## src/rtl/fp32_rsqrt_arbiter_pkg.sv

```systemverilog
// fp32_rsqrt_arbiter_pkg: shared types, limits and helpers for the rsqrt arbiter slice
package fp32_rsqrt_arbiter_pkg;
  typedef logic [31:0] fp32_t;
  localparam int RSQRT_ARB_MAX_REQ = 8;
  function automatic bit is_pow2(input int v);
    return (v > 0) && ((v & (v - 1)) == 0);
  endfunction
endpackage

```

## src/rtl/rsqrt_tag_fifo.sv

```systemverilog
// rsqrt_tag_fifo: synchronous FIFO holding requester tags of in-flight rsqrt operations
module rsqrt_tag_fifo
  import fp32_rsqrt_arbiter_pkg::*;
#(
  parameter int W = 2,
  parameter int DEPTH = 32,
  localparam int AW = $clog2(DEPTH),
  localparam int CW = $clog2(DEPTH + 1)
) (
  input  logic          i_clk,
  input  logic          i_rst_n,
  input  logic          i_push,
  input  logic [W-1:0]  i_din,
  input  logic          i_pop,
  output logic [W-1:0]  o_dout,
  output logic [CW-1:0] o_count
);
  logic [W-1:0] r_mem [DEPTH];
  logic [AW-1:0] r_wr, r_rd;
  logic [CW-1:0] r_count;
  if (!is_pow2(DEPTH)) begin : g_bad_depth
    $error("rsqrt_tag_fifo: DEPTH must be a power of two");
  end
  always_ff @(posedge i_clk) begin
    if (i_push) r_mem[r_wr] <= i_din;
  end
  // pointers wrap naturally because DEPTH is a power of two
  always_ff @(posedge i_clk or negedge i_rst_n) begin
    if (!i_rst_n) begin
      r_wr <= '0;
      r_rd <= '0;
      r_count <= '0;
    end else begin
      if (i_push) r_wr <= r_wr + 1'b1;
      if (i_pop) r_rd <= r_rd + 1'b1;
      if (i_push && !i_pop) r_count <= r_count + 1'b1;
      else if (i_pop && !i_push) r_count <= r_count - 1'b1;
    end
  end
  assign o_dout = r_mem[r_rd];
  assign o_count = r_count;
endmodule

```

## src/rtl/fp32_rsqrt_arbiter.sv

```systemverilog
// fp32_rsqrt_arbiter: round-robin sharing of one pipelined fp32 rsqrt unit,
// with in-order tag tracking so each result returns to the requester that issued it
module fp32_rsqrt_arbiter
  import fp32_rsqrt_arbiter_pkg::*;
#(
  parameter int NUM_REQ = 4,
  parameter int ID_W = $clog2(NUM_REQ),
  parameter int TAG_DEPTH = 32
) (
  input  logic               i_clk,
  input  logic               i_rst_n,
  input  logic [NUM_REQ-1:0] i_req_vld,
  output logic [NUM_REQ-1:0] o_req_rdy,
  input  fp32_t              i_req_a [NUM_REQ],
  output logic               o_rsu_op_vld,
  output fp32_t              o_rsu_a,
  input  logic               i_rsu_result_vld,
  input  fp32_t              i_rsu_result,
  output logic [NUM_REQ-1:0] o_rsp_vld,
  output fp32_t              o_rsp_data,
  output logic               o_busy,
  output logic               o_err_spurious
);
  localparam int CW = $clog2(TAG_DEPTH + 1);
  if (NUM_REQ < 2 || NUM_REQ > RSQRT_ARB_MAX_REQ) begin : g_bad_num_req
    $error("fp32_rsqrt_arbiter: NUM_REQ out of range");
  end
  if (!is_pow2(TAG_DEPTH)) begin : g_bad_tag_depth
    $error("fp32_rsqrt_arbiter: TAG_DEPTH must be a power of two");
  end
  logic [ID_W-1:0] r_rr_ptr, w_idx, w_gnt_id, w_rr_nxt, w_head;
  logic [CW-1:0] w_count;
  logic w_found, w_full, w_empty, w_pop;
  logic r_rsu_op_vld, r_err_spurious;
  fp32_t r_rsu_a, r_rsp_data;
  logic [NUM_REQ-1:0] r_rsp_vld;
  assign w_full = (w_count == CW'(TAG_DEPTH));
  assign w_empty = (w_count == '0);
  assign w_pop = i_rsu_result_vld && !w_empty;
  // first eligible requester at or after the round-robin pointer wins
  always_comb begin
    w_found = 1'b0;
    w_gnt_id = '0;
    w_idx = '0;
    for (int k = 0; k < NUM_REQ; k++) begin
      w_idx = ID_W'((int'(r_rr_ptr) + k) % NUM_REQ);
      if (!w_found && !w_full && i_req_vld[w_idx]) begin
        w_found = 1'b1;
        w_gnt_id = w_idx;
      end
    end
  end
  assign w_rr_nxt = ID_W'((int'(w_gnt_id) + 1) % NUM_REQ);
  assign o_req_rdy = w_found ? (NUM_REQ'(1) << w_gnt_id) : '0;
  rsqrt_tag_fifo #(.W(ID_W), .DEPTH(TAG_DEPTH)) u_tag_fifo (
    .i_clk(i_clk),
    .i_rst_n(i_rst_n),
    .i_push(w_found),
    .i_din(w_gnt_id),
    .i_pop(w_pop),
    .o_dout(w_head),
    .o_count(w_count)
  );
  always_ff @(posedge i_clk or negedge i_rst_n) begin
    if (!i_rst_n) begin
      r_rsu_op_vld <= 1'b0;
      r_rsu_a <= '0;
      r_rr_ptr <= '0;
      r_rsp_vld <= '0;
      r_rsp_data <= '0;
      r_err_spurious <= 1'b0;
    end else begin
      r_rsu_op_vld <= w_found;
      if (w_found) begin
        r_rsu_a <= i_req_a[w_gnt_id];
        r_rr_ptr <= w_rr_nxt;
      end
      r_rsp_vld <= w_pop ? (NUM_REQ'(1) << w_head) : '0;
      if (w_pop) r_rsp_data <= i_rsu_result;
      // a result with no outstanding tag cannot be routed; flag it until reset
      if (i_rsu_result_vld && w_empty) r_err_spurious <= 1'b1;
    end
  end
  assign o_rsu_op_vld = r_rsu_op_vld;
  assign o_rsu_a = r_rsu_a;
  assign o_rsp_vld = r_rsp_vld;
  assign o_rsp_data = r_rsp_data;
  assign o_busy = !w_empty;
  assign o_err_spurious = r_err_spurious;
endmodule

```

## config.mk

```make
export PLATFORM = ihp-sg13g2
export DESIGN_NAME = fp32_rsqrt_arbiter
export DESIGN_NICKNAME = d
export VERILOG_FILES = /design/src/rtl/fp32_rsqrt_arbiter_pkg.sv /design/src/rtl/rsqrt_tag_fifo.sv /design/src/rtl/fp32_rsqrt_arbiter.sv
export SDC_FILE = /design/constraint.sdc
export NUM_CORES = 1
export LEC_CHECK = 0
export BUFFER_PORTS_ARGS = -buffer_cell sg13g2_buf_2
export CAP_MARGIN = 20
export CORE_UTILIZATION = 40
export DETAILED_ROUTE_END_ITERATION = 16
export PLACE_DENSITY_LB_ADDON = 0.15
export SYNTH_ARGS = -nofsm -noshare
export SYNTH_HDL_FRONTEND = slang
export SYNTH_HIERARCHICAL = 1
export SYNTH_SLANG_ARGS = --single-unit
```

## constraint.sdc

```tcl
create_clock -name i_clk -period 1.8 [get_ports i_clk]
set_clock_uncertainty 0.2 [all_clocks]
set_input_delay 0.36 -clock i_clk [delete_from_list [all_inputs] [get_ports i_clk]]
set_output_delay 0.36 -clock i_clk [all_outputs]
set_load 0.05 [all_outputs]
```

# Word level (Yosys, flattened, before mapping)
# Memory sizes are Yosys's and may differ from the RTL's.
# Index checks and enable logic that the tools add are counted.
# Widths: inputs -> output; s select.
# word_totals
regBits,88
ram_bits,64
word_cells,72
mem_count,1
# classes
addsub,8
magnitude_cmp,5
n_eq_ne,1
shifts,2
n_mux,25
bitwise,1
n_reduce_logical,20
# mem_list
memory,depth,width,read_ports,rd_clocked_by_memory_dff,write_ports,line,source
u_tag_fifo.r_mem,32,2,1,0,1,rsqrt_tag_fifo.sv:18,logic [W-1:0] r_mem [DEPTH];
# ops
cell,count
$bmux 32 s2,1
$mux 32,2
$lt 2x3->1 const B,4
$mux 6,2
$logic_and 1x1->1,11
$add 5x1->5 const B,2
$mux 1,10
$bmux 1 s2,4
$mux 2,4
$mux 4,2
$shl 1x2->4 const A,2
$logic_not 1->1,7
$add 6x1->6 const B,1
$eq 6x6->1 const B,1
$logic_not 6->1,1
$sub 6x1->6 const B,1
$add 2x1->2 const B,2
$add 2x2->2 const B,2
$ge 3x3->1 const B,1
$not 2->3,1
$reduce_bool 2->1,1

# Depth between registers and ports, before layout
# Gate-level depths: netlist of run 1.
# logic_depth
depth_word,20
ltp_mapped,12
ltp_nobuf,9

# Cells and area by module
# The synthesis of run 1 kept the hierarchy.
# by_module_without_submodules
mod,n_inst,cells_each,area_each_um2,seq_area_each_um2
rsqrt_tag_fifo,1,299,7163.2,3919.1
fp32_rsqrt_arbiter,1,289,7023.0,3527.2

# Worst setup path after synthesis of run 1
# OpenSTA, ideal clock, no wires.
# synth_timing
kind,register to register
startpoint,"reg u_tag_fifo.r_count[0], in the netlist u_tag_fifo/o_count[0]"
endpoint,"reg u_tag_fifo.r_count[5], in the netlist u_tag_fifo/o_count[5]"
setup_ns,0.123
arrival_time_ns,1.702
t_required_ns,1.477
slack_ns,-0.225
path_stages_with_launch,12
synth_period_minus_slack_ns,2.025
cell_sequence,dfrbpq_1 > nor4_2 > nand2_1 > nand2_1 > buf_4 > buf_4 > inv_1 > nor2b_2 > o21ai_1 > or4_1 > mux2_2 > xnor2_1
# synth_lines
element,line,source
start: declaration,rsqrt_tag_fifo.sv:20,logic [CW-1:0] r_count;
start signal: assignment,rsqrt_tag_fifo.sv:36,if (i_push && !i_pop) r_count <= r_count + 1'b1;
start signal: assignment,rsqrt_tag_fifo.sv:37,else if (i_pop && !i_push) r_count <= r_count - 1'b1;
$logic_not 6->1 *,fp32_rsqrt_arbiter.sv:38,assign w_empty = (w_count == '0);
$logic_not 1->1 *,n/a,
net o_busy,fp32_rsqrt_arbiter.sv:21,"output logic o_busy,"
$logic_and 1x1->1 *,fp32_rsqrt_arbiter.sv:39,assign w_pop = i_rsu_result_vld && !w_empty;
net w_pop,fp32_rsqrt_arbiter.sv:33,"logic w_found, w_full, w_empty, w_pop;"
$logic_not 1->1,rsqrt_tag_fifo.sv:36,
$logic_and 1x1->1,rsqrt_tag_fifo.sv:36,
$mux 6 / $reduce_bool 2->1 (equally long branches),n/a,
# The timed path passes the listed nets; every way through them passes the cells marked *. The select of a mux whose other input is x is not followed.
# A chain may end at the register's enable or synchronous reset.

# Worst setup path in the final report of run 1
# layout_timing
startpoint,reg r_rr_ptr[1]
endpoint,out o_req_rdy[1]
# layout_between
elab_chain_cells,18
# layout_lines
element,line,source
start: declaration,fp32_rsqrt_arbiter.sv:31,"logic [ID_W-1:0] r_rr_ptr, w_idx, w_gnt_id, w_rr_nxt, w_head;"
start signal: assignment,fp32_rsqrt_arbiter.sv:76,r_rr_ptr <= w_rr_nxt;
$bmux 1 s2,fp32_rsqrt_arbiter.sv:47,if (!w_found && !w_full && i_req_vld[w_idx]) begin
$mux 1 (implied by the code),fp32_rsqrt_arbiter.sv:47,
$logic_and 1x1->1,fp32_rsqrt_arbiter.sv:47,
$mux 1,fp32_rsqrt_arbiter.sv:47,
$logic_not 1->1,fp32_rsqrt_arbiter.sv:47,
$logic_and 1x1->1 (2 in series),fp32_rsqrt_arbiter.sv:47,
$mux 1,fp32_rsqrt_arbiter.sv:47,
$logic_not 1->1,fp32_rsqrt_arbiter.sv:47,
$logic_and 1x1->1 (2 in series),fp32_rsqrt_arbiter.sv:47,
$mux 1,fp32_rsqrt_arbiter.sv:47,
$logic_not 1->1,fp32_rsqrt_arbiter.sv:47,
$logic_and 1x1->1 (2 in series),fp32_rsqrt_arbiter.sv:47,
$mux 2,fp32_rsqrt_arbiter.sv:47,
$shl 1x2->4,fp32_rsqrt_arbiter.sv:54,assign o_req_rdy = w_found ? (NUM_REQ'(1) << w_gnt_id) : '0;
$mux 4 *,fp32_rsqrt_arbiter.sv:54,
end: declaration,fp32_rsqrt_arbiter.sv:13,"output logic [NUM_REQ-1:0] o_req_rdy,"
# Every way passes the cells marked *; elsewhere a longest branch is shown, timed or not. The select of a mux whose other input is x is not followed.

==> summary.md, run 1 <==
| Metric | Value |
|---|---|
| Distinct cells, synth | `37` |
| Wirelength per Cell | `29.93 um` |
| Row count | `49` |
| Initial drt markers | `274` |
| Number of CTS-inserted buffers | `49` |
| Clock power share | `23.4%` |
| Internal power | `0.01182 W` |
| Failing checks | `fanout limit, setup timing` |
| Routed wl Metal3 | `13,580 um` |
| Top Ports | `242` |
| Final RePlAce weighted congestion | `0.6200` |
| Mapped Area | `0.01419 sq mm` |
| # H-tree levels | `5` |
| CTS Sinks | `152` |
| DRC Markers | `0` |
| Setup TNS | `-0.3011 ns` |
| Nets | `1,197` |
| Tap cell count | `0` |
| Share of cells above drive strength 1 | `36.10%` |
| Pre-antenna DRT Iters | `4` |
| Syn-to-layout area delta | `36.67%` |
| Finished Layout Cells | `about 1,000` |
| Via count | `between 5,000 and 6,000` |
| Post-synth top area share | `52.49%` |
| Post-DP HPWL | `roughly 24,000 um` |
| Sequential area share after synthesis | `52.49%` |
| Max Clock Freq | `524.7 MHz` |
| Max-fanout violation count | `1` |
| Top cell type by total area after synthesis | `dfrbpq_1` |
| Most common cell in the synthesized netlist | `mux2_1` |
| Top post-synthesis cells by count | `mux2_1 (174), dfrbpq_1 (152), nand2_1 (37)` |
| Gate power share | `33.5%` |
| Headroom to the max-slew limit | `88.74%` |
| Ys flop type | `dfrbpq_1` |
| Pin count of the biggest net entering global routing | `17` |
| RSZ-0062 raised after global routing | `true` |
| Reg clk slew, reported paths | `0.02 ns` |
| Final ANT Viol Nets | `0` |
| Max Slew Vio Count | `0` |
| Average via count per standard cell | `approximately 5.6` |
| Dpl ws | `-0.04210 ns` |
| Final setup vio count | `4` |
| Die area | `~0.05 sq mm` |
| Sw Share | `27.00%` |
| Gr ovfl total | `0` |
| Pwr/cell area | `around 840 mW/mm^2` |
| Clock period minus worst slack | `between 1.5 and 2 ns` |
| # placed instances | `a little over 900` |
| Mean Syn Cell Area | `between 20 and 25 sq um` |
| Metal2 Wirelength | `17,030 um` |
| Crit. End Element | `output pin` |
| Highest metal used | `Metal5` |
| Seq pwr share | `43.1%` |
| CTS Buffer Depth | `3` |
| Status | `finished, violations left` |
| Synth Register Bits | `152` |
| GRT Total Usage | `8.169%` |
| First-pass GRT wire length | `roughly 47,000 um` |
| Drt total wl | `a little over 30,000 um` |
| Core area | `0.03476 sq mm` |
| Final worst-path cycle share | `105.9%` |
| Vias in the first global route | `6,575` |
| Die Width | `223.3 um` |
| Initial antenna violation count | `0` |
| Top post-synthesis cells by area | `dfrbpq_1 (52%), mux2_1 (22%), mux4_1 (7.8%), nand2_1 (1.9%), nor2_1 (1.8%)` |
| Net Switching | `0.004372 W` |
| Metal4 routed WL | `384 um` |
| Peak VDD IR | `0.01228 V` |
| Max cap viols | `0` |
| Worst Setup Start Kind | `register` |
| Slack of the critical path | `-0.1059 ns` |
| Root Buffer | `buf_8` |
| Antenna fix cells | `0` |
| Final hold viol count | `0` |
| Worst hold path class | `in -> async` |
| Die Height | `223.3 um` |
| Post-synthesis cell count | `588` |
| Least-Margin Pin Slew | `0.2824 ns` |
| WS Path Type | `reg -> out` |
| WP data arrival | `roughly 1.4 ns` |
| Final core utilization | `55.78%` |
| YS warnings | `4` |
| Initial Utilization | `40.81%` |
| Lkg Pwr | `1132 nW` |
| PortBufs | `241` |
| Worst EP required | `1.24 ns` |
| Internal reg-to-reg setup slack | `0.02 ns` |
| CP max FO | `4` |
| CTS tree | `done` |
| Clock Latency Late Sink | `0.37 ns` |
[cells by family after synthesis]
| logic type | Yosys count | share of synthesized area, % |
|---|---|---|
| compound gates | 24 | 1.825 |
| xor+xnor | 16 | 1.637 |
| buf+inv | 56 | 5.385 |
| flops | 152 | 52.49 |
| mux | 205 | 30.32 |
| other cells | 1 | 0.05116 |
| simple gates | 134 | 8.288 |
[cell type report]
class	count	area, sq um
clock buffers	49	1504
flip-flops and latches	152	7457
tie cells	64	464.5
clock inverters	8	43.55
multi-input cells	379	6060
fillers	1781	15370
repair buffers	369	3758
inverters	15	101.6
[state kept, by name, indices dropped and copies added (netlist names)]
signal / count
u_tag_fifo/r_mem: 64
o_rsp_data: 32
o_rsu_a: 32
u_tag_fifo/o_count: 6
u_tag_fifo/r_rd: 5
u_tag_fifo/r_wr: 5
o_rsp_vld: 4
r_rr_ptr: 2
o_err_spurious: 1
o_rsu_op_vld: 1
[worst max-delay path, stage by stage (launching register included)]
cell      delay (ns)
dfrbpq_2        0.20
mux2_1          0.16
a221oi_1        0.12
buf_2           0.12
nand2_2         0.10
buf_1           0.10
nor2_2          0.07
buf_8           0.10
[metrics by stage]
stage / cell area [sq um] / hold WS, ns / power, W
2_1_floorplan: 14670 / 0.07097 / 0.01085
5_1_grt: 19390 / 0.07165 / 0.01684
4_1_cts: 19210 / 0.05740 / 0.01615
6_report: 19390 / 0.06172 / 0.01619
3_3_place_gp: 16950 / 0.08822 / 0.01210
3_5_place_dp: 16950 / 0.08856 / 0.01218
[power groups by stage]
stage / logic (W) / clock network, W / registers [W]
2_1_floorplan: 0.00321 / 0 / 0.00764
3_3_place_gp: 0.00513 / 0 / 0.00697
3_5_place_dp: 0.00517 / 0 / 0.00701
4_1_cts: 0.00534 / 0.00383 / 0.00698
5_1_grt: 0.00576 / 0.00398 / 0.00709
6_report: 0.00542 / 0.00379 / 0.00698
[layer usage]
| layer | GRT usage, % | vias to the layer above |
|---|---|---|
| Metal1 | - | 3077 |
| Metal2 | 20.46 | 2650 |
| Metal3 | 13.00 | 76 |
| Metal4 | 0 | 2 |
| Metal5 | 0 | - |
[placed cells by master (no fill, tap or decap), types with 15 or more instances in the layout]
master / synthesis / routed
mux2_1: 174 / 174
nand2b_1: 22 / 22
buf_1: 10 / 54
buf_8: 5 / 50
buf_2: 8 / 261
dfrbpq_1: 152 / 146
inv_1: 13 / 20
buf_16: 5 / 16
nor2_1: 35 / 24
dlygate4sd3_1: 0 / 33
nand2_1: 37 / 32
mux4_1: 29 / 29
tiehi: 1 / 64
a22oi_1: 15 / 15
[worst paths after layout]
| path | from | end | cells after the start |
|---|---|---|---|
| min in group i_clk | i_req_a[90] | o_rsu_a[26] | 4 |
| worst max register to register | u_tag_fifo/o_count[3] | u_tag_fifo/o_count[5] | 12 |
| max in group asynchronous | i_rst_n | o_rsp_data[24] | 3 |
| worst max-delay path | r_rr_ptr[1] | o_req_rdy[1] | 7 |
| worst min-delay path | i_rst_n | o_rsu_a[13] | 1 |
| worst min register to register | u_tag_fifo/o_count[4] | u_tag_fifo/o_count[4] | 1 |
[timing repair]
item,4_1_cts,5_1_grt
resized for setup,18,31
setup buffers,12,7
endpoints found under the hold margin,33,0
pin swaps,5,9
hold buffers,33,0
endpoints found under the setup margin,4,80
Power figures use the tool's default switching activity.
==> run 2: changes to the inputs <==
Settings changed: PLACE_DENSITY set to 0.67, PLACE_DENSITY_LB_ADDON 0.15 to not set, SYNTH_HIERARCHICAL 1 to not set.
==> run 2 against run 1 <==
The run still ends with fanout limit, setup timing unresolved; synthesized cell count is 9.9% lower; via count is 5.3% lower; critical path depth is 1 lower; global-route usage is 0.36 points lower; die area is 2.5% lower; final cell count is 5.9% lower; combinational power hardly changed; fmax is 2.8% higher; flip-flop and latch count stayed put; final area is 2.7% lower; total power hardly changed; largest power group unchanged.
==> summary.md, run 2 <==
| Metric | Value |
|---|---|
| DRC Markers | `0` |
| Max cap viols | `0` |
| Most frequent cells in the layout | `buf_2 (256), dfrbpq_1 (146), mux2_1 (130)` |
| Setup TNS | `-0.1051 ns` |
| Top post-synthesis cells by count | `dfrbpq_1 (152), mux2_1 (130), mux4_1 (48)` |
| Slack of the critical path | `-0.05486 ns` |
| Gate power share | `33.5%` |
| Internal reg-to-reg setup slack | `~0.13 ns` |
| Final ANT Viol Nets | `0` |
| WP data arrival | `between 1 and 1.5 ns` |
| Peak VDD IR | `0.009968 V` |
| CP max stage delay | `~0.19 ns` |
| Routed wl Metal3 | `~13,000 um` |
| Status | `finished, violations left` |
| Least-Margin Pin Slew | `approximately 0.29 ns` |
| Crit path cell chain | `nor4_2 > and2_2 > nor4_2 > buf_2 > nor3_2 > buf_8` |
| Post-synthesis simple-gate area fraction | `7.881%` |
| Clock power share | `between 20% and 30%` |
| Initial drt markers | `~180` |
| PortBufs | `241` |
| Clock Latency Late Sink | `~0.37 ns` |
| Most flops, register | `u_tag_fifo.r_mem` |
| Max Clock Freq | `539.1 MHz` |
| Crit. End Element | `output pin` |
| Dpl ws | `-0.03432 ns` |
| CTS tree | `done` |
| Clock period minus worst slack | `roughly 1.9 ns` |
| Row count | `48` |
| Tap cell count | `0` |
| Final hold slack | `between 0.03 and 0.04 ns` |
| Top Ports | `between 200 and 250` |
| Fillers | `approximately 1,700` |
| Lkg Pwr | `1087 nW` |
| Register Area | `0.007457 sq mm` |
| Synth Register Bits | `152` |
| Final RePlAce weighted congestion | `0.6047` |
| Average via count per standard cell | `between 5 and 6` |
| Sw Share | `26.64%` |
| Headroom to the max-slew limit | `between 80% and 90%` |
| Compound-Gate Fraction of Synth Area | `1.541%` |
| Distinct cells, synth | `34` |
| Share of cells above drive strength 1 | `34.67%` |
| Number of CTS-inserted buffers | `just under 50` |
| Top cell type by total area after synthesis | `dfrbpq_1` |
| Mean Syn Cell Area | `25.98 sq um` |
| Die Height | `about 220 um` |
| Cell family with most CP delay | `simple AND/OR/NAND/NOR gates` |
| Most common cell after layout, fill and taps aside | `buf_2` |
| WS Path Type | `reg -> out` |
| CTS Sinks | `roughly 150` |
| Net Switching | `0.004317 W` |
| Via count | `5,497` |
| Final hold viol count | `0` |
| Wirelength per Cell | `approximately 30 um` |
| Reg clk slew, reported paths | `0.02 ns` |
| Post-synth top area share | `between 50% and 60%` |
| Pin count of the biggest net entering global routing | `17` |
| Final setup vio count | `4` |
| Metal4 routed WL | `~420 um` |
| Most common cell in the synthesized netlist | `dfrbpq_1` |
| Worst hold path class | `in -> async` |
| Post-synthesis cell count | `530` |
| CP max FO | `5` |
| Die area | `0.04863 sq mm` |
| Metal2 Wirelength | `16,100 um` |
| Most used cell, CP | `nor4_2` |
| Mapped Area | `0.01377 sq mm` |
| YS warnings | `1` |
| CTS Buffer Depth | `3` |
| Root Buffer | `buf_8` |
| Top post-synthesis cells by area | `dfrbpq_1 (54%), mux2_1 (17%), mux4_1 (13%), xnor2_1 (1.5%), nand2_1 (1.2%)` |
| GRT Total Usage | `~7.8%` |
| Pre-antenna DRT Iters | `4` |
| Max-fanout violation count | `1` |
| Internal power | `around 0.012 W` |
| Initial Utilization | `41.06%` |
| Syn-to-layout area delta | `36.97%` |
| Xor/xnor share of the synthesized area | `around 1.5%` |
| # placed instances | `869` |
| Number of flip-flops in the largest register | `64` |
| Fraction of synthesized area in multiplexers | `a little under a third` |
| Failing checks | `fanout limit, setup timing` |
| Finished Layout Cells | `between 900 and 1,000` |
| Vias in the first global route | `between 6,000 and 7,000` |
| Antenna fix cells | `0` |
| # H-tree levels | `5` |
| Die Width | `220.5 um` |
| Multi-input logic area | `roughly 0.0057 sq mm` |
| Worst Setup Start Kind | `register` |
| Seq pwr share | `43.1%` |
| Max Slew Vio Count | `0` |
| Pwr/cell area | `859.3 mW/mm^2` |
| Final worst-path cycle share | `103.0%` |
| Largest family of logic cells by synthesized area | `multiplexers` |
| Nets | `1,136` |
| Sequential area share after synthesis | `54.09%` |
| Worst EP required | `1.24 ns` |
| WP buf/inv | `2` |
| Gr ovfl total | `0` |
| Drt total wl | `29,340 um` |
| Final core utilization | `between 50% and 60%` |
| Highest metal used | `Metal4` |
| First-pass GRT wire length | `43,120 um` |
| Initial antenna violation count | `0` |
| Core area | `around 0.034 sq mm` |
| Post-DP HPWL | `about 23,000 um` |
| RSZ-0062 raised after global routing | `true` |
| Ys flop type | `dfrbpq_1` |
| CP max-delay cell | `nor4_2` |
-- run 2: changes by cell type in the layout (fill, tap and decap cells not counted), moves of 7 or more --
cell      delta
xor2_1       -7
mux4_1      +19
a21oi_1      +7
nand2b_1    -12
nor2_2      -11
a22oi_1     -10
or2_1       +14
mux2_1      -44
nand2_1     -10
buf_8        -8
nor2_1      -13
nand3_1      +7
-- run 2: metal layers --
layer   vias to the layer above  global-route usage (%)
Metal5                        -                       0
Metal4                        0                 0.08137
Metal3                       70                   12.70
Metal1                     2941                       -
Metal2                     2486                   19.08
-- run 2: kinds of logic (layout without fill, tap and decap cells) --
group                     after synthesis  count (layout)
AOI/OAI and AO/OA                      21              21
xor gates and xnor gates               14              14
buffers and inverters                  50             432
DFF                                   152             152
muxes                                 178             178
other                                   1              64
and+or+nand+nor                       114             114
-- run 2: final cells by class --
type                       instances  share of cell area (%)
clock buffer                      49                   7.977
clock inverter                     8                  0.2309
tie                               64                   2.463
timing repair buffer             365                   19.15
inverter                          10                  0.3560
sequential                       152                   39.55
multi-input combinational        327                   30.28
-- run 2: repair_timing --
| item | in CTS | in global routing |
|---|---|---|
| hold buffers | 33 | 0 |
| setup buffers | 12 | 4 |
| endpoints found under the setup margin | 5 | 7 |
| endpoints found under the hold margin | 33 | 0 |
| gates resized for setup | 19 | 6 |
| pin swaps | 5 | 2 |
-- run 2: worst paths after layout --
path | startpoint | endpoint | depth (start not counted)
min in group i_clk | o_err_spurious | o_err_spurious | 2
worst min register to register | o_err_spurious | o_err_spurious | 2
worst min-delay path | i_rst_n | o_rsp_data[25] | 1
worst max register to register | u_tag_fifo.o_count[0] | o_rsp_data[16] | 8
worst max-delay path | u_tag_fifo.o_count[0] | o_req_rdy[0] | 6
max in group asynchronous | i_rst_n | o_rsp_data[12] | 3
-- run 2: stage by stage --
step                      area [sq um]  total power (W)
after floorplan                  14240          0.01099
after global placement           16540          0.01218
after detailed placement         16540          0.01224
after CTS                        18800          0.01625
after global routing             18860          0.01685
final                            18860          0.01620
-- run 2: power by group through the flow --
stage               Sequential [W]  Clock (W)  Combinational, W
floorplan                  0.00766          0           0.00333
global placement           0.00701          0           0.00517
detailed placement         0.00702          0           0.00522
CTS                        0.00699    0.00384           0.00542
global route               0.00710    0.00399           0.00576
finish                     0.00698    0.00380           0.00543
==> run 3: changes to the inputs <==
Settings changed: CELL_PAD_IN_SITES_DETAIL_PLACEMENT set to 1, CELL_PAD_IN_SITES_GLOBAL_PLACEMENT set to 1, PLACE_DENSITY 0.67 to 0.79, SKIP_CTS_REPAIR_TIMING set to 1.
==> run 3 against run 2 <==
The run still ends with fanout limit, setup timing unresolved; sequential share of layout area hardly changed; critical path depth stayed put; first-iteration DRC count increased by 43%; flip-flop and latch count did not move; combinational power rose by 2%; final area about the same; count of clock-buffer cells in the layout did not move; fmax decreased by 1.6%; non-clock buffer count down 6; routed wire length increased by 21%; largest power group unchanged.
==> summary.md, run 3 (same netlist as run 2, synthesis figures left out) <==
| Metric | Value |
|---|---|
| Status | `finished, violations left` |
| Failing checks | `fanout limit, setup timing` |
| Hold endpoint | `u_tag_fifo.o_count[3]` |
| Clock Latency Late Sink | `0.37 ns` |
| Tap cell count | `0` |
| # H-tree levels | `5` |
| RSZ-0062 raised after global routing | `true` |
| Post-DP HPWL | `25,890 um` |
| Initial antenna violation count | `0` |
| Hold depth | `1` |
| R2R depth | `8` |
| Core area | `0.03353 sq mm` |
| Pre-antenna DRT Iters | `4` |
| Metal4 routed WL | `677 um` |
| Row count | `48` |
| Most common cell after layout, fill and taps aside | `buf_2` |
| Routed wl Metal3 | `14,170 um` |
| Final hold viol count | `0` |
| Metal2 Wirelength | `20,580 um` |
| Nets | `1,130` |
| Syn-to-layout area delta | `36.86%` |
| Drt total wl | `35,430 um` |
| Hold path startpoint | `u_tag_fifo.o_count[3]` |
| Max Slew Vio Count | `0` |
| Final ANT Viol Nets | `0` |
| CTS Sinks | `152` |
| Crit. End Element | `output pin` |
| Peak VDD IR | `0.008588 V` |
| Final setup vio count | `4` |
| Final RePlAce weighted congestion | `between 0.5 and 0.6` |
| CP max-delay cell | `dfrbpq_2` |
| Setup TNS | `-0.2121 ns` |
| Least-Margin Pin Slew | `0.2908 ns` |
| Slack of the critical path | `-0.08456 ns` |
| Most flops, register | `u_tag_fifo.r_mem` |
| Max-fanout violation count | `1` |
| PortBufs | `241` |
| Die area | `0.04863 sq mm` |
| CP max FO | `6` |
| Max Clock Freq | `530.6 MHz` |
| Final worst-path cycle share | `104.7%` |
| Clock period minus worst slack | `1.885 ns` |
| Worst EP required | `1.24 ns` |
| Initial drt markers | `261` |
| Crit path cell chain | `mux2_1 > nor2b_1 > nor4_2 > buf_4 > nor2b_2 > buf_8` |
| Internal reg-to-reg setup slack | `about 0.10 ns` |
| First-pass GRT wire length | `46,650 um` |
| Antenna fix cells | `0` |
| Vias in the first global route | `6,094` |
| WS Path Type | `reg -> out` |
| GRT Total Usage | `8.553%` |
| WP data arrival | `between 1 and 1.5 ns` |
| Worst Setup Start Kind | `register` |
| CTS tree | `done` |
| Lkg Pwr | `986.1 nW` |
| Top Ports | `242` |
| Wirelength per Cell | `about 37 um` |
| CP max stage delay | `0.20 ns` |
| Pwr/cell area | `873.0 mW/mm^2` |
| Initial Utilization | `41.06%` |
| Worst hold path class | `reg -> reg` |
| Average via count per standard cell | `5.938` |
| Cell count along the critical path | `6` |
| Finished Layout Cells | `969` |
| Number of flip-flops in the largest register | `64` |
| # placed instances | `872` |
| Fillers | `2,006` |
| Share of cells above drive strength 1 | `34.67%` |
| RR Endpoint | `o_rsu_a[20]` |
| WP buf/inv | `2` |
| DRC Markers | `0` |
| Cell family with most CP delay | `simple AND/OR/NAND/NOR gates` |
| RR Startpoint | `r_rr_ptr[1]` |
| Die Width | `220.5 um` |
| Max cap viols | `0` |
| Number of CTS-inserted buffers | `between 40 and 50` |
| Root Buffer | `buf_8` |
| Reg clk slew, reported paths | `~0.020 ns` |
| CTS Buffer Depth | `3` |
| Headroom to the max-slew limit | `88.40%` |
| Via count | `~5,800` |
| Die Height | `220.5 um` |
| Gr ovfl total | `0` |
| CP startpoint | `r_rr_ptr[1]` |
| Most frequent cells in the layout | `buf_2 (252), dfrbpq_1 (145), mux2_1 (130)` |
| Pin count of the biggest net entering global routing | `17` |
-- run 3: final cells by class --
cell class,count,area [sq um],area share (%)
inverter,10,67.13,0.3563
clock buffer,49,1504,7.983
tie,64,464.5,2.465
clock inverter,8,43.55,0.2311
multi-input combinational,327,5710,30.30
timing repair buffer,359,3594,19.08
sequential,152,7459,39.59
-- run 3: per-layer routing --
| metal | GRT usage [%] | part of all wire [%] | up-vias |
|---|---|---|---|
| Metal1 | - | - | 2928 |
| Metal2 | 22.24 | 58 | 2733 |
| Metal3 | 12.92 | 40 | 93 |
| Metal4 | 0 | 1.9 | 0 |
| Metal5 | 0 | 0 | - |
-- run 3: through the flow --
step | util (%) | power [W] | worst slack (ns) | hold WS [ns] | area [sq um]
4_1_cts | 54.15 | 0.01627 | -0.2758 | -0.04953 | 18160
2_1_floorplan | - | 0.01099 | -0.004614 | 0.07903 | 14240
5_1_grt | 56.20 | 0.01710 | -0.1841 | 0.09899 | 18840
3_3_place_gp | 49.53 | 0.01230 | 0.03825 | 0.07097 | 16610
6_report | 56.20 | 0.01645 | -0.08456 | 0.09666 | 18840
3_5_place_dp | 49.53 | 0.01242 | -0.003694 | 0.08422 | 16610
-- run 3: worst register-to-register path, stage delays in order (launching register included) --
cell and delay (ns):
dfrbpq_2 0.20, mux2_1 0.15, nor2b_1 0.04, nor4_2 0.17, buf_4 0.16, buf_1 0.14
buf_2 0.15, mux4_1 0.25, mux2_1 0.12
-- run 3: worst max path at each step --
stage                              end  slack [ns]
2_1_floorplan             o_req_rdy[0]      -0.005
3_3_place_gp   u_tag_fifo.r_mem[23][0]        0.04
3_5_place_dp               o_rsu_a[12]      -0.004
4_1_cts                   o_req_rdy[1]       -0.28
5_1_grt                   o_req_rdy[1]       -0.18
6_report                  o_req_rdy[1]       -0.08
-- run 3: power breakdown --
group	total (W)	switching [W]	internal (W)
clock network	0.00385	0.00120	0.00265
logic	0.00555	0.00275	0.00280
registers	0.00705	0.000590	0.00646
total	0.0164	0.00454	0.0119
